Note: the PDK is modified. The flow below ran on ASAP7 with modified .lib files, in which the cells' delays, pin capacitances and power were randomly rescaled. The results are therefore not those of the original ASAP7. The other PDK files (.lef, .gds, wire RC) are unchanged.

$ cat src/rtl/npn_pkg.sv
// -----------------------------------------------------------------------------
// npn_pkg
// Shared definitions for the sequential NPN canonizer:
//   MAX_VARS / MAX_PERMS  - largest supported function (4 inputs, 24 orderings)
//   PERM_TABLE            - all orderings of 4 variables in lexicographic order;
//                           entry bits [2i+1:2i] hold p[i], the variable that
//                           input i is routed to
//   factorial()           - permutation count for a given input count
//   cand_count()          - total candidates per scan
//   perm_slot()           - maps a contiguous permutation index for a smaller
//                           function onto the table entry that fixes the unused
//                           upper variables
//   state_t               - scan controller states
// -----------------------------------------------------------------------------
package npn_pkg;

    localparam int MAX_VARS  = 4;
    localparam int MAX_PERMS = 24;

    // Packs one ordering (p0, p1, p2, p3) into a table entry.
    function automatic logic [7:0] pm(input int p0, input int p1,
                                      input int p2, input int p3);
        return {2'(p3), 2'(p2), 2'(p1), 2'(p0)};
    endfunction

    localparam logic [7:0] PERM_TABLE [MAX_PERMS] = '{
        pm(0,1,2,3), pm(0,1,3,2), pm(0,2,1,3), pm(0,2,3,1),
        pm(0,3,1,2), pm(0,3,2,1), pm(1,0,2,3), pm(1,0,3,2),
        pm(1,2,0,3), pm(1,2,3,0), pm(1,3,0,2), pm(1,3,2,0),
        pm(2,0,1,3), pm(2,0,3,1), pm(2,1,0,3), pm(2,1,3,0),
        pm(2,3,0,1), pm(2,3,1,0), pm(3,0,1,2), pm(3,0,2,1),
        pm(3,1,0,2), pm(3,1,2,0), pm(3,2,0,1), pm(3,2,1,0)
    };

    function automatic int factorial(input int n);
        int r;
        r = 1;
        for (int i = 2; i <= n; i++) r = r * i;
        return r;
    endfunction

    function automatic int cand_count(input int nvars, input bit outneg);
        return factorial(nvars) * (2 ** nvars) * (outneg ? 2 : 1);
    endfunction

    // Index of the k-th table entry (in table order) whose variables at
    // positions >= nvars map to themselves. Out-of-range k falls back to 0,
    // the identity ordering.
    function automatic int perm_slot(input int nvars, input int k);
        int   seen;
        int   slot;
        logic fixes;
        seen = 0;
        slot = 0;
        for (int t = 0; t < MAX_PERMS; t++) begin
            fixes = 1'b1;
            for (int i = 0; i < MAX_VARS; i++) begin
                if (i >= nvars && int'(PERM_TABLE[t][2*i +: 2]) != i)
                    fixes = 1'b0;
            end
            if (fixes) begin
                if (seen == k) slot = t;
                seen++;
            end
        end
        return slot;
    endfunction

    typedef enum logic [1:0] {
        ST_IDLE = 2'd0,
        ST_SCAN = 2'd1,
        ST_DONE = 2'd2
    } state_t;

endpackage

$ cat src/rtl/npn_tt_transform.sv
// -----------------------------------------------------------------------------
// npn_tt_transform
// Combinational truth-table transform: tt_out(x) = oneg ^ tt(z), where
// z[p[i]] = x_i ^ neg[i] and p is the ordering selected by perm.
//   tt     in   TT_W      source truth table, bit m = f(m)
//   perm   in   PIDX_W    contiguous permutation index (0 = identity)
//   neg    in   NUM_VARS  input negation mask
//   oneg   in   1         output negation
//   tt_out out  TT_W      transformed truth table
// -----------------------------------------------------------------------------
module npn_tt_transform
    import npn_pkg::*;
#(
    parameter int NUM_VARS = 4,
    parameter int TT_W     = 2 ** NUM_VARS,
    parameter int PIDX_W   = 5
) (
    input  logic [TT_W-1:0]     tt,
    input  logic [PIDX_W-1:0]   perm,
    input  logic [NUM_VARS-1:0] neg,
    input  logic                oneg,
    output logic [TT_W-1:0]     tt_out
);

    localparam int ROM_D = 2 ** PIDX_W;

    // Full-depth ROM so any index value is legal; unused slots hold identity.
    logic [7:0] perm_rom [ROM_D];

    for (genvar k = 0; k < ROM_D; k++) begin : g_rom
        localparam int SLOT = perm_slot(NUM_VARS, k);
        assign perm_rom[k] = PERM_TABLE[SLOT];
    end

    logic [7:0]          pmap;
    logic [MAX_VARS-1:0] z;

    assign pmap = perm_rom[perm];

    always_comb begin
        tt_out = '0;
        z      = '0;
        for (int x = 0; x < TT_W; x++) begin
            z = '0;
            for (int i = 0; i < NUM_VARS; i++)
                z[pmap[2*i +: 2]] = x[i] ^ neg[i];
            tt_out[x] = oneg ^ tt[z[NUM_VARS-1:0]];
        end
    end

endmodule

$ cat src/rtl/npn_canon_seq.sv
// -----------------------------------------------------------------------------
// npn_canon_seq
// Sequential NPN canonizer. Scans every (permutation, input negation, output
// negation) candidate of an accepted truth table, one per clock, and returns
// the numerically smallest candidate with the transform that produced it.
// Optional feature macro: NPN_OUTNEG_EN (enumerate output negation; otherwise
// NP classes only and out_oneg is tied low).
//   clk, rst   clock (rising) and asynchronous active-high reset
//   in_valid   in   truth table offered        in_ready  out  idle, can accept
//   in_tt      in   TT_W truth table
//   out_valid  out  result held                out_ready in   result consumed
//   out_tt     out  canonical truth table
//   out_perm   out  winning permutation index
//   out_neg    out  winning input negation mask
//   out_oneg   out  winning output negation
// -----------------------------------------------------------------------------
module npn_canon_seq
    import npn_pkg::*;
#(
    parameter int NUM_VARS = 4,
    parameter int TT_W     = 2 ** NUM_VARS,
    parameter int PIDX_W   = 5
) (
    input  logic                clk,
    input  logic                rst,
    input  logic                in_valid,
    output logic                in_ready,
    input  logic [TT_W-1:0]     in_tt,
    output logic                out_valid,
    input  logic                out_ready,
    output logic [TT_W-1:0]     out_tt,
    output logic [PIDX_W-1:0]   out_perm,
    output logic [NUM_VARS-1:0] out_neg,
    output logic                out_oneg
);

`ifdef NPN_OUTNEG_EN
    localparam logic OUTNEG = 1'b1;
`else
    localparam logic OUTNEG = 1'b0;
`endif

    localparam int                NPERM     = factorial(NUM_VARS);
    localparam logic [PIDX_W-1:0] PERM_LAST = PIDX_W'(NPERM - 1);

    state_t              state, state_next;
    logic [TT_W-1:0]     tt_reg;
    logic [PIDX_W-1:0]   perm_cnt;
    logic [NUM_VARS-1:0] neg_cnt;
    logic                oneg_cnt;

    logic [TT_W-1:0]     best_tt;
    logic [PIDX_W-1:0]   best_perm;
    logic [NUM_VARS-1:0] best_neg;
    logic                best_oneg;
    logic                out_oneg_r;

    logic [TT_W-1:0]     cand_tt;
    logic                accept, first_cand, take;
    logic                oneg_wrap, neg_wrap, last_cand;

    npn_tt_transform #(
        .NUM_VARS (NUM_VARS),
        .TT_W     (TT_W),
        .PIDX_W   (PIDX_W)
    ) u_xform (
        .tt     (tt_reg),
        .perm   (perm_cnt),
        .neg    (neg_cnt),
        .oneg   (oneg_cnt),
        .tt_out (cand_tt)
    );

    assign accept     = in_valid && in_ready;
    // Without output negation the inner loop has a single step.
    assign oneg_wrap  = !OUTNEG || oneg_cnt;
    assign neg_wrap   = oneg_wrap && (neg_cnt == '1);
    assign last_cand  = neg_wrap && (perm_cnt == PERM_LAST);
    // Candidate (0,0,0) is f itself and seeds the best register; strict
    // less-than afterwards keeps the first of any tie.
    assign first_cand = (perm_cnt == '0) && (neg_cnt == '0) && !oneg_cnt;
    assign take       = first_cand || (cand_tt < best_tt);

    // ---- controller ---------------------------------------------------------
    always_ff @(posedge clk or posedge rst) begin
        if (rst) state <= ST_IDLE;
        else     state <= state_next;
    end

    always_comb begin
        state_next = state;
        in_ready   = 1'b0;
        out_valid  = 1'b0;
        case (state)
            ST_IDLE: begin
                in_ready = 1'b1;
                if (in_valid) state_next = ST_SCAN;
            end
            ST_SCAN: begin
                if (last_cand) state_next = ST_DONE;
            end
            ST_DONE: begin
                out_valid = 1'b1;
                if (out_ready) state_next = ST_IDLE;
            end
            default: state_next = ST_IDLE;
        endcase
    end

    // ---- candidate counters: perm outer, neg middle, oneg inner -------------
    always_ff @(posedge clk or posedge rst) begin
        if (rst) begin
            perm_cnt <= '0;
            neg_cnt  <= '0;
            oneg_cnt <= 1'b0;
        end else if (accept) begin
            perm_cnt <= '0;
            neg_cnt  <= '0;
            oneg_cnt <= 1'b0;
        end else if (state == ST_SCAN) begin
            oneg_cnt <= OUTNEG && !oneg_cnt;
            if (oneg_wrap) begin
                neg_cnt <= neg_cnt + 1'b1;
                if (neg_wrap)
                    perm_cnt <= last_cand ? '0 : perm_cnt + 1'b1;
            end
        end
    end

    // ---- datapath: input capture and running minimum ------------------------
    always_ff @(posedge clk) begin
        if (accept)
            tt_reg <= in_tt;
        if (state == ST_SCAN && take) begin
            best_tt   <= cand_tt;
            best_perm <= perm_cnt;
            best_neg  <= neg_cnt;
            best_oneg <= oneg_cnt;
        end
    end

    // ---- result registers: loaded once at scan end, frozen until reset ------
    always_ff @(posedge clk or posedge rst) begin
        if (rst) begin
            out_tt     <= '0;
            out_perm   <= '0;
            out_neg    <= '0;
            out_oneg_r <= 1'b0;
        end else if (state == ST_SCAN && last_cand) begin
            out_tt     <= take ? cand_tt  : best_tt;
            out_perm   <= take ? perm_cnt : best_perm;
            out_neg    <= take ? neg_cnt  : best_neg;
            out_oneg_r <= take ? oneg_cnt : best_oneg;
        end
    end

    assign out_oneg = OUTNEG && out_oneg_r;

endmodule

$ cat config.mk
export PLATFORM = asap7
export DESIGN_NAME = npn_canon_seq
export DESIGN_NICKNAME = d
export VERILOG_FILES = /design/src/rtl/npn_pkg.sv /design/src/rtl/npn_tt_transform.sv /design/src/rtl/npn_canon_seq.sv
export SDC_FILE = /design/constraint.sdc
export NUM_CORES = 1
export LEC_CHECK = 0
export BUFFER_PORTS_ARGS = -buffer_cell BUFx2_ASAP7_75t_R
export CAP_MARGIN = 20
export CORE_MARGIN = 1.5
export CORE_UTILIZATION = 50
export CORNER = WC
export DETAILED_ROUTE_END_ITERATION = 10
export PLACE_DENSITY = 0.76
export SLEW_MARGIN = 15
export SYNTH_ARGS = -nofsm -noshare
export SYNTH_HDL_FRONTEND = slang
export SYNTH_SLANG_ARGS = --single-unit
export WC_NLDM_LIB_FILES = /design/modified/asap7sc7p5t_AO_RVT_SS_nldm_211120.lib /design/modified/asap7sc7p5t_INVBUF_RVT_SS_nldm_220122.lib /design/modified/asap7sc7p5t_OA_RVT_SS_nldm_211120.lib /design/modified/asap7sc7p5t_SIMPLE_RVT_SS_nldm_211120.lib /design/modified/asap7sc7p5t_SEQ_RVT_SS_nldm_220123.lib
$ cat constraint.sdc
# times in ps, capacitances in fF
create_clock -name clk -period 1625 [get_ports clk]
set_input_delay 243.75 -clock clk [delete_from_list [all_inputs] [get_ports clk]]
set_output_delay 243.75 -clock clk [all_outputs]
set_load 0.5 [all_outputs]
$ cat asap7_excerpts/config.mk
# From asap7/config.mk (excerpt)
# The design's config.mk overrides what is set with ?=.
export DONT_USE_CELLS          = *x1p*_ASAP7* *xp*_ASAP7*
export DONT_USE_CELLS          += SDF* ICG*
export IO_PLACER_H             ?= M4
export IO_PLACER_V             ?= M5
export PLACE_DENSITY ?= 0.60
export MIN_ROUTING_LAYER       ?= M2
export MIN_CLK_ROUTING_LAYER   ?= M4
export MAX_ROUTING_LAYER       ?= M7
$ cat asap7_excerpts/tech.lef
# From asap7/lef/asap7_tech_1x_201209.lef (excerpt)
LAYER M1
  TYPE ROUTING ;
  DIRECTION VERTICAL ;
  PITCH 0.036 ;
  WIDTH 0.018 ;
END M1
LAYER M2
  TYPE ROUTING ;
  DIRECTION HORIZONTAL ;
  WIDTH 0.018 ;
  PITCH 0.045 0.036 ;
END M2
LAYER M3
  TYPE ROUTING ;
  DIRECTION VERTICAL ;
  PITCH 0.036 ;
  WIDTH 0.018 ;
END M3
LAYER M4
  TYPE ROUTING ;
  DIRECTION HORIZONTAL ;
  PITCH 0.048 ;
  WIDTH 0.024 ;
END M4
LAYER M5
  TYPE ROUTING ;
  DIRECTION VERTICAL ;
  PITCH 0.048 ;
  WIDTH 0.024 ;
END M5
LAYER M6
  TYPE ROUTING ;
  DIRECTION HORIZONTAL ;
  PITCH 0.064 ;
  WIDTH 0.032 ;
END M6
LAYER M7
  TYPE ROUTING ;
  DIRECTION VERTICAL ;
  PITCH 0.064 ;
  WIDTH 0.032 ;
  TYPE ROUTING ;
  DIRECTION VERTICAL ;
END M7
# From asap7/lef/asap7sc7p5t_28_R_1x_220121a.lef (excerpt)
SITE asap7sc7p5t
  CLASS CORE ;
  SIZE 0.054 BY 0.270 ;
END asap7sc7p5t
$ cat asap7_excerpts/setRC.tcl
# From asap7/setRC.tcl (excerpt)
# Resistance in kohm and capacitance in fF, per um of wire. Final timing uses extracted values instead.
set_layer_rc -layer M2 -resistance 4.62311E-02 -capacitance 1.84542E-01
set_layer_rc -layer M3 -resistance 3.63251E-02 -capacitance 1.53955E-01
set_layer_rc -layer M4 -resistance 2.03083E-02 -capacitance 1.89434E-01
set_layer_rc -layer M5 -resistance 1.93005E-02 -capacitance 1.71593E-01
set_layer_rc -layer M6 -resistance 1.18619E-02 -capacitance 1.76146E-01
set_layer_rc -layer M7 -resistance 1.25311E-02 -capacitance 1.47030E-01
set_wire_rc -signal -resistance 3.23151E-02 -capacitance 1.73323E-01
set_wire_rc -clock -resistance 5.13971E-02 -capacitance 1.44549E-01
$ cat asap7_excerpts/modified/cells.lib
/* Modified .lib (not the original ASAP7 values) */
/* An excerpt, not the whole library; the values are the modified ones that the flow read. It holds,
   for a selection of cell families, the type with the most instances after synthesis of run 1. Some
   cells of the worst setup path after synthesis of run 1 are included. Some of that path's arcs
   have their delay table, with only the index points near the path's slews and loads. Where several
   tables fit an arc's edges, the slowest sets its delay; tables that set no delay on this path are
   left out. The other tables are samples, cut to their first index points. All files have the units
   and conditions of the first. Everything else is left out. */
/* /design/modified/asap7sc7p5t_AO_RVT_SS_nldm_211120.lib (modified) */
library (asap7sc7p5t_AO_RVT_SS_nldm_211120) {
  delay_model : table_lookup;
  capacitive_load_unit (1,ff);
  leakage_power_unit : "1pW";
  time_unit : "1ps";
  voltage_unit : "1V";
  input_threshold_pct_fall : 50;
  input_threshold_pct_rise : 50;
  nom_voltage : 0.63;
  output_threshold_pct_fall : 50;
  output_threshold_pct_rise : 50;
  slew_lower_threshold_pct_fall : 10;
  slew_lower_threshold_pct_rise : 10;
  slew_upper_threshold_pct_fall : 90;
  slew_upper_threshold_pct_rise : 90;
  lu_table_template (delay_template_7x7_x1) {
    variable_1 : input_net_transition;
    variable_2 : total_output_net_capacitance;
  }
  cell (AO21x1_ASAP7_75t_R) {
    area : 0.08748;
    leakage_power () {
      value : 2122.11;
    }
    pin (Y) {
      direction : output;
      function : "(A1 * A2) + (B)";
      max_capacitance : 46.08;
    }
    pin (A1) {
      direction : input;
      capacitance : 0.607117;
      rise_capacitance : 0.607117;
      fall_capacitance : 0.598331;
    }
    pin (A2) {
      direction : input;
      capacitance : 0.623337;
      rise_capacitance : 0.623057;
      fall_capacitance : 0.623337;
    }
    pin (B) {
      direction : input;
      capacitance : 0.624386;
      rise_capacitance : 0.619902;
      fall_capacitance : 0.624386;
    }
  }
  cell (AO32x1_ASAP7_75t_R) {
    area : 0.11664;
    pin (Y) {
      direction : output;
      function : "(A1 * A2 * A3) + (B1 * B2)";
      max_capacitance : 46.08;
      timing () {
        related_pin : "A2";
        timing_sense : positive_unate;
        timing_type : combinational;
        when : "(A1 * A3 * B1 * !B2)";
        cell_fall (delay_template_7x7_x1) {
          index_1 ("20, 40, 80");
          index_2 ("0.72, 1.44, 2.88, 5.76");
          values ( \
            "52.1251, 58.1089, 67.9959, 85.2646", \
            "57.687, 63.6567, 73.5454, 90.8354", \
            "67.787, 73.9768, 83.9865, 101.376" \
          );
        }
      }
    }
    pin (A1) {
      direction : input;
      capacitance : 0.551034;
      rise_capacitance : 0.547645;
      fall_capacitance : 0.551034;
    }
    pin (A2) {
      direction : input;
      capacitance : 0.451768;
      rise_capacitance : 0.451768;
      fall_capacitance : 0.448603;
    }
    pin (A3) {
      direction : input;
      capacitance : 0.508762;
      rise_capacitance : 0.508762;
      fall_capacitance : 0.504254;
    }
    pin (B1) {
      direction : input;
      capacitance : 0.490163;
      rise_capacitance : 0.490163;
      fall_capacitance : 0.489885;
    }
    pin (B2) {
      direction : input;
      capacitance : 0.440251;
      rise_capacitance : 0.440251;
      fall_capacitance : 0.435307;
    }
  }
}
/* /design/modified/asap7sc7p5t_INVBUF_RVT_SS_nldm_220122.lib (modified) */
library (asap7sc7p5t_INVBUF_RVT_SS_nldm_211120) {
  lu_table_template (delay_template_7x7_x1) {
    variable_1 : input_net_transition;
    variable_2 : total_output_net_capacitance;
  }
  cell (BUFx2_ASAP7_75t_R) {
    area : 0.0729;
    leakage_power () {
      value : 2772.27;
    }
    pin (Y) {
      direction : output;
      function : "A";
      max_capacitance : 92.16;
      timing () {
        related_pin : "A";
        timing_sense : positive_unate;
        timing_type : combinational;
        cell_fall (delay_template_7x7_x1) {
          index_1 ("10, 20, 40");
          index_2 ("2.88, 5.76, 11.52");
          values ( \
            "36.0129, 44.3983, 59.7433", \
            "39.8634, 48.2376, 63.6098", \
            "47.3242, 55.6652, 70.8779" \
          );
        }
      }
    }
    pin (A) {
      direction : input;
      capacitance : 0.572345;
      rise_capacitance : 0.572345;
      fall_capacitance : 0.572204;
    }
  }
  cell (INVx1_ASAP7_75t_R) {
    area : 0.04374;
    leakage_power () {
      value : 1329.46;
    }
    pin (Y) {
      direction : output;
      function : "!A";
      max_capacitance : 46.08;
      timing () {
        related_pin : "A";
        timing_sense : negative_unate;
        timing_type : combinational;
        cell_rise (delay_template_7x7_x1) {
          index_1 ("5, 10, 20");
          index_2 ("0.72, 1.44, 2.88");
          values ( \
            "10.4328, 15.3545, 25.0726", \
            "12.2908, 17.2464, 26.9757", \
            "15.9705, 21.0302, 30.7814" \
          );
        }
      }
    }
    pin (A) {
      direction : input;
      capacitance : 0.578766;
      rise_capacitance : 0.578766;
      fall_capacitance : 0.578112;
    }
  }
}
/* /design/modified/asap7sc7p5t_OA_RVT_SS_nldm_211120.lib (modified) */
library (asap7sc7p5t_OA_RVT_SS_nldm_211120) {
  lu_table_template (delay_template_7x7_x1) {
    variable_1 : input_net_transition;
    variable_2 : total_output_net_capacitance;
  }
  power_lut_template (power_template_7x7_x1) {
    variable_1 : input_transition_time;
    variable_2 : total_output_net_capacitance;
  }
  cell (OA211x2_ASAP7_75t_R) {
    area : 0.11664;
    leakage_power () {
      value : 3479.32;
    }
    pin (Y) {
      direction : output;
      function : "(A1 * B * C) + (A2 * B * C)";
      max_capacitance : 92.16;
      timing () {
        related_pin : "C";
        timing_sense : positive_unate;
        timing_type : combinational;
        when : "(A1 * !A2 * B)";
        cell_rise (delay_template_7x7_x1) {
          index_1 ("40, 80");
          index_2 ("1.44, 2.88");
          values ( \
            "47.7978, 54.3818", \
            "54.6412, 61.3747" \
          );
        }
      }
      internal_power () {
        related_pin : "C";
        when : "(!A1 * A2 * B)";
        rise_power (power_template_7x7_x1) {
          index_1 ("5, 10, 20");
          index_2 ("1.44, 2.88, 5.76");
          values ( \
            "0.21919, 0.224934, 0.233101", \
            "0.21816, 0.22392, 0.232163", \
            "0.216345, 0.222563, 0.23069" \
          );
        }
      }
    }
    pin (A1) {
      direction : input;
      capacitance : 0.647101;
      rise_capacitance : 0.643577;
      fall_capacitance : 0.647101;
    }
    pin (A2) {
      direction : input;
      capacitance : 0.688406;
      rise_capacitance : 0.688406;
      fall_capacitance : 0.687763;
    }
    pin (B) {
      direction : input;
      capacitance : 0.521867;
      rise_capacitance : 0.521867;
      fall_capacitance : 0.514707;
    }
    pin (C) {
      direction : input;
      capacitance : 0.536473;
      rise_capacitance : 0.536473;
      fall_capacitance : 0.526625;
    }
  }
}
/* /design/modified/asap7sc7p5t_SIMPLE_RVT_SS_nldm_211120.lib (modified) */
library (asap7sc7p5t_SIMPLE_RVT_SS_nldm_211120) {
  lu_table_template (delay_template_7x7_x1) {
    variable_1 : input_net_transition;
    variable_2 : total_output_net_capacitance;
  }
  power_lut_template (power_template_7x7_x1) {
    variable_1 : input_transition_time;
    variable_2 : total_output_net_capacitance;
  }
  cell (AND3x1_ASAP7_75t_R) {
    area : 0.08748;
    leakage_power () {
      value : 1718.89;
    }
    pin (Y) {
      direction : output;
      function : "(A * B * C)";
      max_capacitance : 46.08;
      internal_power () {
        related_pin : "C";
        rise_power (power_template_7x7_x1) {
          index_1 ("5, 10, 20");
          index_2 ("0.72, 1.44");
          values ( \
            "0.165581, 0.171734", \
            "0.161629, 0.167645", \
            "0.156125, 0.16176" \
          );
        }
      }
    }
    pin (A) {
      direction : input;
      capacitance : 0.740702;
      rise_capacitance : 0.738512;
      fall_capacitance : 0.740702;
    }
    pin (B) {
      direction : input;
      capacitance : 0.69003;
      rise_capacitance : 0.69003;
      fall_capacitance : 0.677678;
    }
    pin (C) {
      direction : input;
      capacitance : 0.688963;
      rise_capacitance : 0.688963;
      fall_capacitance : 0.674225;
    }
  }
  cell (AND4x1_ASAP7_75t_R) {
    area : 0.10206;
    pin (Y) {
      direction : output;
      function : "(A * B * C * D)";
      max_capacitance : 46.08;
      timing () {
        related_pin : "D";
        timing_sense : positive_unate;
        timing_type : combinational;
        cell_rise (delay_template_7x7_x1) {
          index_1 ("10, 20, 40, 80");
          index_2 ("0.72, 1.44, 2.88, 5.76");
          values ( \
            "67.6791, 77.561, 94.295, 124.035", \
            "70.5707, 80.4787, 97.1744, 126.918", \
            "75.6822, 85.538, 102.183, 131.931", \
            "83.8871, 94.0801, 111.032, 140.946" \
          );
        }
      }
    }
    pin (A) {
      direction : input;
      capacitance : 0.746632;
      rise_capacitance : 0.745744;
      fall_capacitance : 0.746632;
    }
    pin (B) {
      direction : input;
      capacitance : 0.68977;
      rise_capacitance : 0.68977;
      fall_capacitance : 0.677878;
    }
    pin (C) {
      direction : input;
      capacitance : 0.684867;
      rise_capacitance : 0.684867;
      fall_capacitance : 0.670907;
    }
    pin (D) {
      direction : input;
      capacitance : 0.710749;
      rise_capacitance : 0.710749;
      fall_capacitance : 0.694983;
    }
  }
  cell (MAJx2_ASAP7_75t_R) {
    area : 0.13122;
    leakage_power () {
      value : 3121.15;
    }
    pin (Y) {
      direction : output;
      function : "(A * B) + (A * C) + (B * C)";
      max_capacitance : 92.16;
      timing () {
        related_pin : "C";
        timing_sense : positive_unate;
        timing_type : combinational;
        when : "(!A * B)";
        cell_fall (delay_template_7x7_x1) {
          index_1 ("40, 80");
          index_2 ("1.44, 2.88, 5.76");
          values ( \
            "80.9504, 89.5866, 103.675", \
            "94.9357, 103.863, 118.189" \
          );
        }
      }
    }
    pin (A) {
      direction : input;
      capacitance : 0.639262;
      rise_capacitance : 0.638933;
      fall_capacitance : 0.639262;
    }
    pin (B) {
      direction : input;
      capacitance : 1.20316;
      rise_capacitance : 1.1935;
      fall_capacitance : 1.20316;
    }
    pin (C) {
      direction : input;
      capacitance : 1.01501;
      rise_capacitance : 1.01501;
      fall_capacitance : 1.01305;
    }
  }
  cell (NAND2x1_ASAP7_75t_R) {
    area : 0.08748;
    leakage_power () {
      value : 1162.69;
    }
    pin (Y) {
      direction : output;
      function : "(!A) + (!B)";
      max_capacitance : 46.08;
      timing () {
        related_pin : "A";
        timing_sense : negative_unate;
        timing_type : combinational;
        cell_rise (delay_template_7x7_x1) {
          index_1 ("20, 40");
          index_2 ("0.72, 1.44, 2.88");
          values ( \
            "35.3606, 43.7102, 60.0855", \
            "47.0623, 56.6246, 73.2843" \
          );
        }
      }
    }
    pin (A) {
      direction : input;
      capacitance : 1.17462;
      rise_capacitance : 1.17462;
      fall_capacitance : 1.13337;
    }
    pin (B) {
      direction : input;
      capacitance : 1.17404;
      rise_capacitance : 1.17393;
      fall_capacitance : 1.17404;
    }
  }
  cell (NOR2x1_ASAP7_75t_R) {
    area : 0.08748;
    leakage_power () {
      value : 1582.46;
    }
    pin (Y) {
      direction : output;
      function : "(!A * !B)";
      max_capacitance : 46.08;
      timing () {
        related_pin : "B";
        timing_sense : negative_unate;
        timing_type : combinational;
        cell_fall (delay_template_7x7_x1) {
          index_1 ("40, 80, 160");
          index_2 ("0.72, 1.44");
          values ( \
            "34.6041, 43.3469", \
            "46.8618, 59.1708", \
            "64.577, 81.3668" \
          );
        }
      }
    }
    pin (A) {
      direction : input;
      capacitance : 1.03423;
      rise_capacitance : 1.0044;
      fall_capacitance : 1.03423;
    }
    pin (B) {
      direction : input;
      capacitance : 1.05122;
      rise_capacitance : 1.05122;
      fall_capacitance : 1.04932;
    }
  }
  cell (OR2x2_ASAP7_75t_R) {
    area : 0.08748;
    pin (Y) {
      direction : output;
      function : "(A) + (B)";
      max_capacitance : 92.16;
      timing () {
        related_pin : "B";
        timing_sense : positive_unate;
        timing_type : combinational;
        cell_fall (delay_template_7x7_x1) {
          index_1 ("20, 40, 80");
          index_2 ("1.44, 2.88");
          values ( \
            "60.908, 69.1258", \
            "70.7068, 78.8597", \
            "86.2423, 94.76" \
          );
        }
      }
    }
    pin (A) {
      direction : input;
      capacitance : 0.496686;
      rise_capacitance : 0.487875;
      fall_capacitance : 0.496686;
    }
    pin (B) {
      direction : input;
      capacitance : 0.511162;
      rise_capacitance : 0.511162;
      fall_capacitance : 0.510106;
    }
  }
  cell (OR3x1_ASAP7_75t_R) {
    area : 0.08748;
    leakage_power () {
      value : 2199.18;
    }
    pin (Y) {
      direction : output;
      function : "(A) + (B) + (C)";
      max_capacitance : 46.08;
    }
    pin (A) {
      direction : input;
      capacitance : 0.576638;
      rise_capacitance : 0.576638;
      fall_capacitance : 0.575861;
    }
    pin (B) {
      direction : input;
      capacitance : 0.536448;
      rise_capacitance : 0.529524;
      fall_capacitance : 0.536448;
    }
    pin (C) {
      direction : input;
      capacitance : 0.536995;
      rise_capacitance : 0.527614;
      fall_capacitance : 0.536995;
    }
  }
  cell (TIEHIx1_ASAP7_75t_R) {
    area : 0.04374;
    leakage_power () {
      value : 1.94105;
    }
    pin (H) {
      direction : output;
      function : "1";
    }
  }
  cell (XNOR2x2_ASAP7_75t_R) {
    area : 0.16038;
    leakage_power () {
      value : 3345.56;
    }
    pin (Y) {
      direction : output;
      function : "(A * B) + (!A * !B)";
      max_capacitance : 92.16;
      timing () {
        related_pin : "A";
        timing_sense : positive_unate;
        timing_type : combinational;
        when : "B";
        cell_rise (delay_template_7x7_x1) {
          index_1 ("5, 10, 20");
          index_2 ("1.44, 2.88, 5.76");
          values ( \
            "33.1927, 39.3184, 49.9026", \
            "34.5702, 40.6981, 51.2833", \
            "37.2852, 43.4018, 53.9903" \
          );
        }
      }
    }
    pin (A) {
      direction : input;
      capacitance : 1.1548;
      rise_capacitance : 1.15376;
      fall_capacitance : 1.1548;
    }
    pin (B) {
      direction : input;
      capacitance : 1.09925;
      rise_capacitance : 1.09925;
      fall_capacitance : 0.990269;
    }
  }
}
/* /design/modified/asap7sc7p5t_SEQ_RVT_SS_nldm_220123.lib (modified) */
library (asap7sc7p5t_SEQ_RVT_SS_nldm_220123) {
  lu_table_template (delay_template_7x7) {
    variable_1 : input_net_transition;
    variable_2 : total_output_net_capacitance;
  }
  power_lut_template (passive_power_template_7x1) {
    variable_1 : input_transition_time;
  }
  cell (DFFASRHQNx1_ASAP7_75t_R) {
    area : 0.37908;
    pin (QN) {
      direction : output;
      function : "IQN";
      max_capacitance : 46.08;
      timing () {
        related_pin : "CLK";
        timing_sense : non_unate;
        timing_type : rising_edge;
        cell_fall (delay_template_7x7) {
          index_1 ("5, 10, 20");
          index_2 ("1.44, 2.88, 5.76");
          values ( \
            "89.6984, 103.894, 124.444", \
            "91.5516, 105.75, 126.286", \
            "95.2297, 109.433, 129.978" \
          );
        }
      }
    }
    pin (CLK) {
      direction : input;
      capacitance : 0.555497;
      rise_capacitance : 0.555497;
      fall_capacitance : 0.554747;
    }
    pin (D) {
      direction : input;
      capacitance : 0.675598;
      rise_capacitance : 0.675598;
      fall_capacitance : 0.667767;
    }
    pin (RESETN) {
      direction : input;
      capacitance : 0.901152;
      rise_capacitance : 0.901152;
      fall_capacitance : 0.897364;
    }
    pin (SETN) {
      direction : input;
      capacitance : 1.3138;
      rise_capacitance : 1.3138;
      fall_capacitance : 1.31315;
    }
    ff (IQN,IQNN) {
      clear : "!SETN";
      clocked_on : "CLK";
      next_state : "!D";
      preset : "!RESETN";
    }
  }
  cell (DFFHQNx1_ASAP7_75t_R) {
    area : 0.2916;
    leakage_power () {
      value : 4407.54;
    }
    pin (QN) {
      direction : output;
      function : "IQN";
      max_capacitance : 46.08;
    }
    pin (CLK) {
      direction : input;
      capacitance : 0.571697;
      rise_capacitance : 0.571606;
      fall_capacitance : 0.571697;
      internal_power () {
        when : "(!D * !QN)";
        fall_power (passive_power_template_7x1) {
          index_1 ("5, 10, 20");
          values ( \
            "0.907117, 0.90289, 0.894655" \
          );
        }
      }
    }
    pin (D) {
      direction : input;
      capacitance : 0.671649;
      rise_capacitance : 0.671649;
      fall_capacitance : 0.663881;
    }
    ff (IQN,IQNN) {
      clocked_on : "CLK";
      next_state : "!D";
    }
  }
}
# results with the modified .lib
Yosys cells after proc, flatten, opt, wreduce, memory -nomap -nowiden

Memories as Yosys holds them, arrays and structs flattened.
Index checks and enable logic that the tools add are counted.

$add $sub $neg: 2
Multiply operators: 0
Div/mod/pow operators: 0
Order comparisons: 26
Equality and inequality tests: 7
Shift-type cells: 0
Multiplexer cells: 87
Bitwise logic cells: 23
Reductions and logical operators: 19

Operators by type and width:

| kind                                                                                 | number |
|---|---|
| 4-bit bitwise mux                                                                    | 28 |
| 4-bit by 5-bit less-than comparator with 1-bit output (second input constant)        | 16 |
| 1-bit binary-select mux with 4-bit select                                            | 16 |
| 5-bit 2-to-1 mux                                                                     | 5 |
| 1-bit 2-to-1 mux                                                                     | 24 |
| 16-bit less-than comparator                                                          | 1 |
| 16-bit 2-to-1 mux                                                                    | 1 |
| 8-bit 2-to-1 mux                                                                     | 2 |
| 1-bit bitwise XOR                                                                    | 16 |
| 2-bit by 3-bit less-than comparator with 1-bit output (second input constant)        | 4 |
| 4-bit 2-to-1 mux                                                                     | 3 |
| 1-bit logical AND                                                                    | 10 |
| 4-bit AND                                                                            | 2 |
| 1-bit demux with 2-bit select                                                        | 4 |
| 2-bit by 1-bit greater-or-equal comparator with 1-bit output (second input constant) | 4 |
| 6-bit greater-or-equal comparator (second input constant)                            | 1 |
| 2-bit 2-to-1 mux                                                                     | 3 |
| 2-bit != test (second input constant)                                                | 3 |
| 5-bit NOT with 6-bit output                                                          | 1 |
| 2-bit one-hot mux with 3 select lines                                                | 1 |
| 5-bit by 1-bit adder with 5-bit output (second input constant)                       | 1 |
| 5-bit == test (second input constant)                                                | 1 |
| 5-bit zero test                                                                      | 1 |
| 4-bit by 1-bit adder with 4-bit output (second input constant)                       | 1 |
| other kinds (11)                                                                     | 15 |

Bits in registers: 78
Bits in latches: 0
Bits in writable memories: 0
Memory bits (read-only): 256
Input bits: 20
Memories kept: 1

Memories:

| name             | words | width | read ports | clocked after memory_dff | write ports | line                   | source |
|---|---|---|---|---|---|---|---|
| (name not given) | 32    | 8     | 1          | 0                        | 0           | npn_tt_transform.sv:38 | `assign pmap = perm_rom[perm];` |

Longest topological paths before layout

Gate-level depths: netlist of run 1.

Word-level depth: 18
Mapped depth: 21
Mapped depth without buffers: 14

Modules after synthesis

A second synthesis of run 1 with hierarchy kept.

Cell total of the unflattened synthesis: 1133
Area total of the unflattened synthesis: 130.666 µm²

Modules (own cells, without submodules):

| module           | times used | cells an instance | area an instance (µm²) | sequential area each (µm²) |
|---|---|---|---|---|
| npn_tt_transform | 1          | 696               | 72.769                 | 0.000 |
| npn_canon_seq    | 1          | 437               | 57.897                 | 25.602 |

Least setup slack after synthesis of run 1

No wires, ideal clock.

Kind: reg-to-reg
From: register perm_cnt[2]
To: register out_tt[5]
Library setup time: 35.6 ps
Data arrival time: 1272.3 ps
Data required time: 1589.4 ps
Path slack: 317.1 ps
Stages on the path, launching flop included: 20
Clock period less this slack: 1307.9 ps
Path through: DFFASRHQNx1 OR2x2 BUFx2 OR3x1 AO32x1 BUFx3 BUFx2 NAND3x1 AND4x1 OR4x1 AND4x1 NOR2x1 MAJx2 NOR2x1 AOI221x1 OA31x2 BUFx4f BUFx6f NAND2x1 OA211x2

Word-level cells in the longest chain between the ends: 18
Elaborated cells on any way between the ends: 111

Ends and longest elaborated chain:

| item                                                                                                                                                        | line                   | source |
|---|---|---|
| start, declared                                                                                                                                             | npn_canon_seq.sv:48    | `logic [PIDX_W-1:0] perm_cnt;` |
| start signal, assigned                                                                                                                                      | npn_canon_seq.sv:125   | `perm_cnt <= last_cand ? '0 : perm_cnt + 1'b1;` |
| 5-bit NOT with 6-bit output (not written as such)                                                                                                           | npn_tt_transform.sv:38 |  |
| memory read 32 x 8 bit                                                                                                                                      | -                      |  |
| 8-bit 2-to-1 mux (not written as such) (2 in series)                                                                                                        | npn_tt_transform.sv:38 |  |
| 2-bit by 3-bit less-than comparator with 1-bit output (not written as such) or 2-bit by 1-bit greater-or-equal comparator with 1-bit output (tied branches) | npn_tt_transform.sv:46 | `z[pmap[2*i +: 2]] = x[i] ^ neg[i];` |
| 1-bit logical AND (not written as such)                                                                                                                     | npn_tt_transform.sv:46 |  |
| 1-bit 2-to-1 mux (not written as such)                                                                                                                      | npn_tt_transform.sv:46 |  |
| 1-bit demux with 2-bit select                                                                                                                               | npn_tt_transform.sv:46 |  |
| 4-bit AND (no source line)                                                                                                                                  | -                      |  |
| 4-bit bitwise mux (3 in series)                                                                                                                             | npn_tt_transform.sv:46 |  |
| 1-bit binary-select mux with 4-bit select                                                                                                                   | npn_tt_transform.sv:47 | `tt_out[x] = oneg ^ tt[z[NUM_VARS-1:0]];` |
| 1-bit 2-to-1 mux (not written as such)                                                                                                                      | npn_tt_transform.sv:47 |  |
| 1-bit bitwise XOR                                                                                                                                           | npn_tt_transform.sv:47 |  |
| 16-bit less-than comparator                                                                                                                                 | npn_canon_seq.sv:82    | `assign take = first_cand \|\| (cand_tt < best_tt);` |
| 1-bit logical OR                                                                                                                                            | npn_canon_seq.sv:82    |  |
| 16-bit 2-to-1 mux                                                                                                                                           | npn_canon_seq.sv:150   | `out_tt <= take ? cand_tt : best_tt;` |
| end signal, assigned                                                                                                                                        | npn_canon_seq.sv:150   |  |
| end, declared                                                                                                                                               | npn_canon_seq.sv:31    | `output logic [TT_W-1:0] out_tt,` |

Several ways; a longest one is shown, not always the timed one. The select of a mux whose other input is x is not followed.
A chain may end at the register's enable or synchronous reset.

Worst setup path after layout of run 1

From: register perm_cnt[3]
To: register out_perm[2]

Word-level cells in the longest chain between the ends: 18
Elaborated cells on any way between the ends: 111

Ends and longest elaborated chain:

| item                                                                                                                                                        | line                   | source |
|---|---|---|
| 5-bit NOT with 6-bit output (not written as such)                                                                                                           | npn_tt_transform.sv:38 |  |
| memory read 32 x 8 bit                                                                                                                                      | -                      |  |
| 8-bit 2-to-1 mux (not written as such) (2 in series)                                                                                                        | npn_tt_transform.sv:38 |  |
| 2-bit by 3-bit less-than comparator with 1-bit output (not written as such) or 2-bit by 1-bit greater-or-equal comparator with 1-bit output (tied branches) | npn_tt_transform.sv:46 |  |
| 1-bit logical AND (not written as such)                                                                                                                     | npn_tt_transform.sv:46 |  |
| 1-bit 2-to-1 mux (not written as such)                                                                                                                      | npn_tt_transform.sv:46 |  |
| 1-bit demux with 2-bit select                                                                                                                               | npn_tt_transform.sv:46 |  |
| 4-bit AND (no source line)                                                                                                                                  | -                      |  |
| 4-bit bitwise mux (3 in series)                                                                                                                             | npn_tt_transform.sv:46 |  |
| 1-bit binary-select mux with 4-bit select                                                                                                                   | npn_tt_transform.sv:47 |  |
| 1-bit 2-to-1 mux (not written as such)                                                                                                                      | npn_tt_transform.sv:47 |  |
| 1-bit bitwise XOR                                                                                                                                           | npn_tt_transform.sv:47 |  |
| 16-bit less-than comparator                                                                                                                                 | npn_canon_seq.sv:82    |  |
| 1-bit logical OR                                                                                                                                            | npn_canon_seq.sv:82    |  |
| 5-bit 2-to-1 mux                                                                                                                                            | npn_canon_seq.sv:151   | `out_perm <= take ? perm_cnt : best_perm;` |
| end signal, assigned                                                                                                                                        | npn_canon_seq.sv:151   |  |
| end, declared                                                                                                                                               | npn_canon_seq.sv:32    | `output logic [PIDX_W-1:0] out_perm,` |

Several ways; a longest one is shown, not always the timed one. The select of a mux whose other input is x is not followed.

Cells and area after synthesis of run 1, for the excerpt's cell types

Cells by type:

| cell             | number | area (µm²) |
|---|---|---|
| AND3x1           | 113    | 9.885 |
| BUFx2            | 93     | 6.780 |
| AO21x1           | 89     | 7.786 |
| INVx1            | 72     | 3.149 |
| OA211x2          | 68     | 7.932 |
| NAND2x1          | 53     | 4.636 |
| OR3x1            | 52     | 4.549 |
| AND4x1           | 46     | 4.695 |
| DFFHQNx1         | 41     | 11.956 |
| DFFASRHQNx1      | 36     | 13.647 |
| NOR2x1           | 32     | 2.799 |
| XNOR2x2          | 10     | 1.604 |
| OR2x2            | 6      | 0.525 |
| AO32x1           | 5      | 0.583 |
| MAJx2            | 3      | 0.394 |
| TIEHIx1          | 1      | 0.044 |
| other types (33) | 356    | 44.804 |
| total            | 1076   | 125.767 |

Cell delays on the worst setup path before layout of run 1

No wires, ideal clock.

Kind: reg-to-reg
Clock arrival at the launching flip-flop: 0.0 ps

Arc by arc:

| cell        | pins      | edges        | input slew (ps) | fanout | load capacitance (fF) | arc delay (ps) | output arrival (ps) |
|---|---|---|---|---|---|---|---|
| DFFASRHQNx1 | CLK -> QN | rise -> fall | 0.0             | 5      | 4.54                  | 113.9          | 113.9 |
| OR2x2       | B -> Y    | fall -> fall | 75.6            | 1      | 0.57                  | 79.4           | 193.3 |
| BUFx2       | A -> Y    | fall -> fall | 24.4            | 6      | 5.39                  | 48.8           | 242.1 |
| OR3x1       | C -> Y    | fall -> fall | 35.8            | 1      | 0.45                  | 74.0           | 316.1 |
| AO32x1      | A2 -> Y   | fall -> fall | 26.8            | 3      | 1.81                  | 62.5           | 378.6 |
| BUFx3       | A -> Y    | fall -> fall | 33.2            | 10     | 9.06                  | 52.4           | 431.0 |
| BUFx2       | A -> Y    | fall -> fall | 39.3            | 10     | 8.80                  | 63.4           | 494.5 |
| NAND3x1     | B -> Y    | fall -> rise | 53.3            | 1      | 0.71                  | 58.0           | 552.5 |
| AND4x1      | D -> Y    | rise -> rise | 67.5            | 1      | 0.54                  | 78.8           | 631.3 |
| OR4x1       | D -> Y    | rise -> rise | 35.9            | 1      | 0.71                  | 49.6           | 680.9 |
| AND4x1      | D -> Y    | rise -> rise | 26.3            | 4      | 4.33                  | 113.7          | 794.6 |
| NOR2x1      | B -> Y    | rise -> fall | 109.3           | 1      | 1.01                  | 59.0           | 853.6 |
| MAJx2       | C -> Y    | fall -> fall | 59.6            | 1      | 1.05                  | 85.4           | 939.0 |
| NOR2x1      | B -> Y    | fall -> rise | 28.0            | 1      | 0.96                  | 33.5           | 972.5 |
| AOI221x1    | B1 -> Y   | rise -> fall | 44.0            | 1      | 1.43                  | 43.0           | 1015.5 |
| OA31x2      | A3 -> Y   | fall -> fall | 58.5            | 10     | 7.47                  | 69.6           | 1085.1 |
| BUFx4f      | A -> Y    | fall -> fall | 50.2            | 10     | 11.75                 | 57.1           | 1142.2 |
| BUFx6f      | A -> Y    | fall -> fall | 38.9            | 10     | 11.03                 | 46.5           | 1188.7 |
| NAND2x1     | A -> Y    | fall -> rise | 27.6            | 1      | 0.54                  | 37.5           | 1226.2 |
| OA211x2     | C -> Y    | rise -> rise | 50.2            | 1      | 0.68                  | 46.0           | 1272.3 |

Data arrival time: 1272.3 ps
Data required time: 1589.4 ps
Path slack: 317.1 ps

# results with the modified .lib
==> results.py, run 1 <==
metrics = {
    "floorplan": {
        "die_area_um2": 356,
        "die_y_um": 18.9,
        "rows": 58,
        "fp.coreArea_um2": 248,
        "fp.dieW_um": 18.9,
        "io_pins": 48,
        "start_util": 0.508,
    },
    "cells_and_area": {
        "nNetsFinal": 1126,
        "n_antenna_cell": 0,
        "drive_above_1_share": 0.305,
        "syn_to_final_growth_pct": 4.68,
    },
    "route": {
        "first_pass_iters": 4,
        "ant_nets": 0,
        "routedWlPerCell_um": 2.58,
        "drt_iter0_markers": 463,
        "vias": 10992,
        "wirelength_um": 3170,
        "viasPerCell": 8.96,
        "drc": 0,
    },
    "grt": {
        "grt_overflow": 0,
        "grt_start_max_net_pins": 44,
        "grtUsageTotal": 0.101,
        "grt_pass1_wl_um": 4780,
        "grt_pass1_vias": 9115,
    },
    "cts": {
        "clock_latency_ps": 111,
        "clkSinkCount": 77,
        "cts_buffer_depth": 2,
        "clk_pin_slew_ps": 57,
        "cts_resized": 0,
        "cts_hold_buffers": 0,
        "postCtsSetupBuffers": 0,
        "cts_tree": "built",
        "cts_root_buf": "BUFx4",
        "cts_buffers": 9,
        "htreeDepth": 3,
    },
    "sta": {
        "slew_headroom": 0.174,
        "fin_crit_ps": 1583,
        "rsz0062_at_grt": "no",
        "drv_slew": 0,
        "fmax_ghz": 0.632,
        "finalSetupViolCount": 0,
        "skew_ps": 9.89,
        "worstMarginPinSlew_ps": 264,
        "whs_ps": 82.9,
        "finalSetupTns_ps": 0,
        "finalHoldViolCount": 0,
        "finalCritPeriodShare": 0.974,
    },
    "worst_setup_path": {
        "required_ps": 1708,
        "endpoint_kind": "flip-flop",
        "max_stage_delay_ps": 163,
        "timing.rr.start": "perm_cnt[3]$_DFFE_PP0P_",
        "critPathSlowestCell": "NAND2x1",
        "crit_type": "reg2reg",
        "startpoint_type": "flip-flop",
        "regToRegSetupSlack_ps": 42,
        "critical_path_arrival_ps": 1665,
        "rr_worst_depth": 17,
        "worstPathCellList": "INVx2 > BUFx2 > OR3x1 > AO32x2 > NAND2x1 > BUFx2 > AO221x1 > OA211x2 > OR3x1 > AOI21x1 > MAJx2 > AO221x1 > AOI221x1 > OA31x2 > OR2x2 > BUFx5 > OA22x2",
        "critPathMaxFanout": 31,
        "r2r-end": "out_perm[2]$_DFFE_PP0P_",
    },
    "min_path": {
        "hp-start": "best_tt[4]$_DFFE_PP_",
        "hp-class": "reg2reg",
        "hold_end": "best_tt[4]$_DFFE_PP_",
        "min_path_cells": 1,
    },
    "logic_synthesis": {
        "async_flop_share": 0.468,
        "synth_warnings": 1,
        "synth_top_area_share": 0.109,
        "synth_sequential_area_ratio": 0.204,
        "synth_fa_ha_area_frac": 0.00313,
        "syn_area_um2": 126,
        "ys_ff_latch": 77,
        "netlist_top_cells_count": "113 x AND3x1, 93 x BUFx2, 89 x AO21x1",
        "syn_avg_cell_area_um2": 0.117,
        "synth_compound_area_frac": 0.337,
        "synth_most_common_cell": "AND3x1",
        "yosysTopAreaCell": "DFFASRHQNx1",
        "synth_ff_type": "DFFHQNx1",
        "synthXorXnorAreaFrac": 0.0154,
        "yosysUniqueCellTypes": 49,
        "synth_comb_area_leader": "compound AO/OA/AOI/OAI gates",
        "synthCells": 1076,
        "synth_area_leaders": "DFFASRHQNx1 11%, DFFHQNx1 9.5%, AND3x1 7.9%",
        "synth-simple-area-share": 0.336,
    },
    "placed_design": {
        "dp_hpwl_um": 2270,
        "gp_congestion": 0.609,
        "port_buffers": 46,
    },
    "run": {
        "max-cap-violations": 0,
    },
    "outcome": {
        "status": "completed",
    },
}
critical path: cells and delay by family (launching register included):
kind / cells / cell delay (ps)
adders and majority gates: 1 / 85
buffers and inverters: 4 / 328
DFF: 1 / 162
and+or+nand+nor: 4 / 414
AOI/OAI and AO/OA: 8 / 540
metal layers:
metal  global-route usage  wire length [µm]  up-vias
M3                  0.204              1560      908
M1                      -                 -     4072
M4                 0.0224               405      103
M6                      0                 0        0
M5                 0.0183                75        0
M7                      0                 0        -
M2                  0.242              1120     5909
per-stage QoR:
step,setup slack (ps),cells,area (µm²),utilization
after floorplan,317,1111,127,-
after global placement,94.8,1211,129,0.520
after detailed placement,87.6,1211,129,0.520
after CTS,74.8,1227,132,0.531
after global routing,10.2,1227,132,0.531
final,42.2,1227,132,0.531
cells in the final DEF (no fill, tap or decap), types with 17 or more instances in the layout:
cell and instances:
OA21x2 26, AND2x2 67, AND3x1 113, NAND2x1 53, AND4x1 46, OR3x1 52
AO221x1 58, DFFASRHQNx1 36, TIEHIx1 36, BUFx2 92, OA211x2 68, INVx1 71
AO21x1 87, DFFHQNx1 41, OR4x1 45, NAND3x1 17, NOR2x1 32, AOI22x1 25
kinds of logic (layout without fill, tap and decap cells):
| kind of cell | after synthesis | after routing |
|---|---|---|
| buffers and inverters | 195 | 195 |
| xor gates and xnor gates | 12 | 12 |
| DFF | 77 | 77 |
| and+or+nand+nor | 446 | 446 |
| adders and majority gates | 3 | 3 |
| other | 2 | 37 |
| AOI/OAI and AO/OA | 341 | 341 |
worst max-delay path by stage:
| stage | startpoint | to | slack, ps | depth (start not counted) |
|---|---|---|---|---|
| 6_report | perm_cnt[3]$_DFFE_PP0P_ | out_perm[2]$_DFFE_PP0P_ | 42 | 17 |
| 4_1_cts | perm_cnt[2]$_DFFE_PP0P_ | out_neg[2]$_DFFE_PP0P_ | 75 | 16 |
| 3_3_place_gp | perm_cnt[3]$_DFFE_PP0P_ | out_neg[2]$_DFFE_PP0P_ | 95 | 17 |
| 5_1_grt | perm_cnt[2]$_DFFE_PP0P_ | out_neg[2]$_DFFE_PP0P_ | 10 | 16 |
| 2_1_floorplan | perm_cnt[2]$_DFFE_PP0P_ | out_tt[5]$_DFFE_PP0P_ | 317 | 19 |
| 3_5_place_dp | perm_cnt[2]$_DFFE_PP0P_ | out_neg[2]$_DFFE_PP0P_ | 88 | 16 |
layout make-up:
class / count / area [µm²]
Inverter: 75 / 3.34
Tie cell: 37 / 1.62
Clock buffer: 9 / 0.919
Multi-Input combinational cell: 802 / 87.1
Clock inverter: 7 / 1.87
Timing Repair Buffer: 104 / 7.87
Fill cell: 1293 / 116
Tap cell: 116 / 3.38
Sequential cell: 77 / 25.6
Power of run 1 is left out: the tool's default activity adds up to more than one toggle a clock period on the data nets, which glitch-free logic cannot reach.
==> inputs of run 2 (changes only) <==
- ABC_AREA: not set -> 1
# results with the modified .lib
==> results.py, run 2 <==
metrics = {
    "outcome": {
        "status": "completed",
    },
    "cts": {
        "cts_buffer_depth": 2,
        "htreeDepth": 3,
        "cts_resized": 0,
        "cts_tree": "built",
        "cts_hold_buffers": 0,
        "clk_pin_slew_ps": 57,
        "postCtsSetupBuffers": 0,
        "cts_root_buf": "BUFx4",
        "cts_buffers": 9,
        "clock_latency_ps": 112,
        "clkSinkCount": 77,
    },
    "logic_synthesis": {
        "yosysUniqueCellTypes": 41,
        "async_flop_share": 0.468,
        "synthCells": 1231,
        "ys_ff_latch": 77,
        "synth_warnings": 1,
        "synth_ff_type": "DFFHQNx1",
        "syn_avg_cell_area_um2": 0.116,
        "synth_area_leaders": "OAI21x1 23%, DFFASRHQNx1 9.6%, DFFHQNx1 8.4%",
        "synth_most_common_cell": "OAI21x1",
        "synth_top_area_share": 0.234,
        "syn_area_um2": 143,
        "netlist_top_cells_count": "286 x OAI21x1, 151 x INVx1, 98 x AO21x1",
        "synth_sequential_area_ratio": 0.179,
        "yosysTopAreaCell": "OAI21x1",
    },
    "power": {
        "power_w": 0.000113,
        "combinationalPowerShare": 0.045,
        "p_int_w": 0.0000853,
        "clock_power_share": 0.333,
        "ir_worst_vdd_mv": 0.354,
        "p_switching_w": 0.0000249,
        "pwr-share-seq": 0.623,
        "p_leak_nw": 3310,
        "switching_share": 0.220,
        "powerDensity_nw_per_um2": 748,
    },
    "grt": {
        "grt_start_max_net_pins": 34,
        "grt_overflow": 0,
        "grt_pass1_vias": 10428,
        "grtUsageTotal": 0.110,
        "grt_pass1_wl_um": 5570,
    },
    "worst_setup_path": {
        "regToRegSetupSlack_ps": 123,
        "critPathMaxFanout": 12,
        "worstPathCellList": "NAND2x1 > NOR2x1 > INVx1 > AOI21x1 > AOI22x1 > OAI21x1 > BUFx2 > NOR2x2 > BUFx2 > AOI211x1 > OAI21x1 > OAI22x1 > XOR2x2 > NOR2x2 > NAND2x2 > NOR2x2 > AOI21x1 > BUFx2 > AO21x1 > OAI21x1 > INVx1",
        "endpoint_kind": "flip-flop",
        "critical_path_arrival_ps": 1587,
        "r2r-end": "out_perm[4]$_DFFE_PP0P_",
        "required_ps": 1710,
        "startpoint_type": "flip-flop",
        "critPathSlowestCell": "DFFASRHQNx1",
        "crit_family": "compound AO/OA/AOI/OAI gates",
        "crit_type": "reg2reg",
        "max_stage_delay_ps": 183,
        "timing.rr.start": "perm_cnt[3]$_DFFE_PP0P_",
        "cp.buffers_inverters": 5,
        "rr_worst_depth": 21,
    },
    "placed_design": {
        "dp_cells": 1408,
        "gp_congestion": 0.633,
        "dp_hpwl_um": 2750,
        "port_buffers": 46,
    },
    "cells_and_area": {
        "multi_input_area_um2": 102,
        "layout_commonest_cell": "OAI21x1",
        "syn_to_final_growth_pct": 6.24,
        "n_antenna_cell": 0,
        "nFillCells": 1487,
        "final_cell_mix": "286 x OAI21x1, 147 x INVx1, 104 x BUFx2, 98 x AO21x1, 94 x AOI21x1",
        "drive_above_1_share": 0.234,
        "stdcell_count": 1428,
        "regArea_um2": 25.6,
        "nNetsFinal": 1319,
    },
    "min_path": {
        "hp-start": "best_perm[4]$_DFFE_PP_",
        "hold_end": "best_perm[4]$_DFFE_PP_",
        "hp-class": "reg2reg",
        "min_path_cells": 1,
    },
    "floorplan": {
        "die_area_um2": 396,
        "start_util": 0.506,
        "rows": 62,
        "fp.coreArea_um2": 282,
        "io_pins": 48,
        "die_y_um": 19.9,
        "fp.dieW_um": 19.9,
    },
    "sta": {
        "skew_ps": 9.78,
        "fin_crit_ps": 1502,
        "finalCritPeriodShare": 0.924,
        "finalSetupViolCount": 0,
        "rsz0062_at_grt": "no",
        "worstMarginPinSlew_ps": 261,
        "finalSetupTns_ps": 0,
        "drv_slew": 0,
        "fmax_ghz": 0.666,
        "slew_headroom": 0.183,
        "finalHoldViolCount": 0,
    },
    "route": {
        "wirelength_um": 3570,
        "vias": 11733,
        "ant_nets": 0,
        "drc": 0,
        "routedWlPerCell_um": 2.50,
        "wl_m2_um": 1230,
        "drt_iter0_markers": 223,
        "highest_layer": "M6",
        "viasPerCell": 8.22,
        "first_pass_iters": 4,
        "m4_length_um": 522,
        "wl_m3_um": 1720,
    },
    "run": {
        "max-cap-violations": 0,
    },
}
-- run 2: worst max path at each step --
stage | start | end | slack [ps] | cells after the start
6_report | perm_cnt[3]$_DFFE_PP0P_ | out_perm[4]$_DFFE_PP0P_ | 123 | 21
2_1_floorplan | perm_cnt[1]$_DFFE_PP0P_ | best_perm[1]$_DFFE_PP_ | 326 | 22
5_1_grt | perm_cnt[3]$_DFFE_PP0P_ | out_perm[4]$_DFFE_PP0P_ | 73 | 21
3_3_place_gp | perm_cnt[3]$_DFFE_PP0P_ | out_perm[4]$_DFFE_PP0P_ | 158 | 19
4_1_cts | perm_cnt[3]$_DFFE_PP0P_ | out_perm[4]$_DFFE_PP0P_ | 132 | 19
3_5_place_dp | perm_cnt[3]$_DFFE_PP0P_ | out_perm[4]$_DFFE_PP0P_ | 145 | 19
-- run 2: area by class of cell --
type,count,area share
Inverter,161,0.0485
Clock inverter,7,0.0108
Clock buffer,9,0.00606
Tap cell,124,0.0238
Multi-Input combinational cell,898,0.674
Tie cell,37,0.0107
Sequential cell,77,0.169
Timing Repair Buffer,115,0.0575
-- run 2: cells by family after synthesis --
logic type      after synthesis  synth area share
flops                        77             0.179
xor+xnor                     14            0.0157
compound gates              669             0.560
other cells                   2          0.000613
buf+inv                     254             0.104
simple gates                215             0.141
-- run 2: metrics by stage --
stage                     instance area, µm²  setup WS [ps]  utilization  hold WS, ps
after global placement                   149            158        0.527         86.6
after floorplan                          144            326            -         83.6
after detailed placement                 149            145        0.527         88.9
after global routing                     152           73.4        0.538         90.7
final                                    152            123        0.538         89.4
after CTS                                151            132        0.536         89.2
-- run 2: power by group through the flow --
stage	clock [W]	sequential, W	combinational [W]
floorplan	0	0.0000736	0.00000423
global placement	0	0.0000736	0.00000501
detailed placement	0	0.0000736	0.00000502
CTS	0.0000381	0.0000707	0.00000502
global route	0.0000394	0.0000707	0.00000520
finish	0.0000378	0.0000707	0.00000506
-- run 2: metal layers --
layer,vias up,track usage
M1,4407,-
M2,6354,0.258
M3,893,0.219
M4,77,0.0373
M5,2,0.0189
M6,0,0
M7,-,0
No activity file was read; power rests on OpenSTA's default activity.
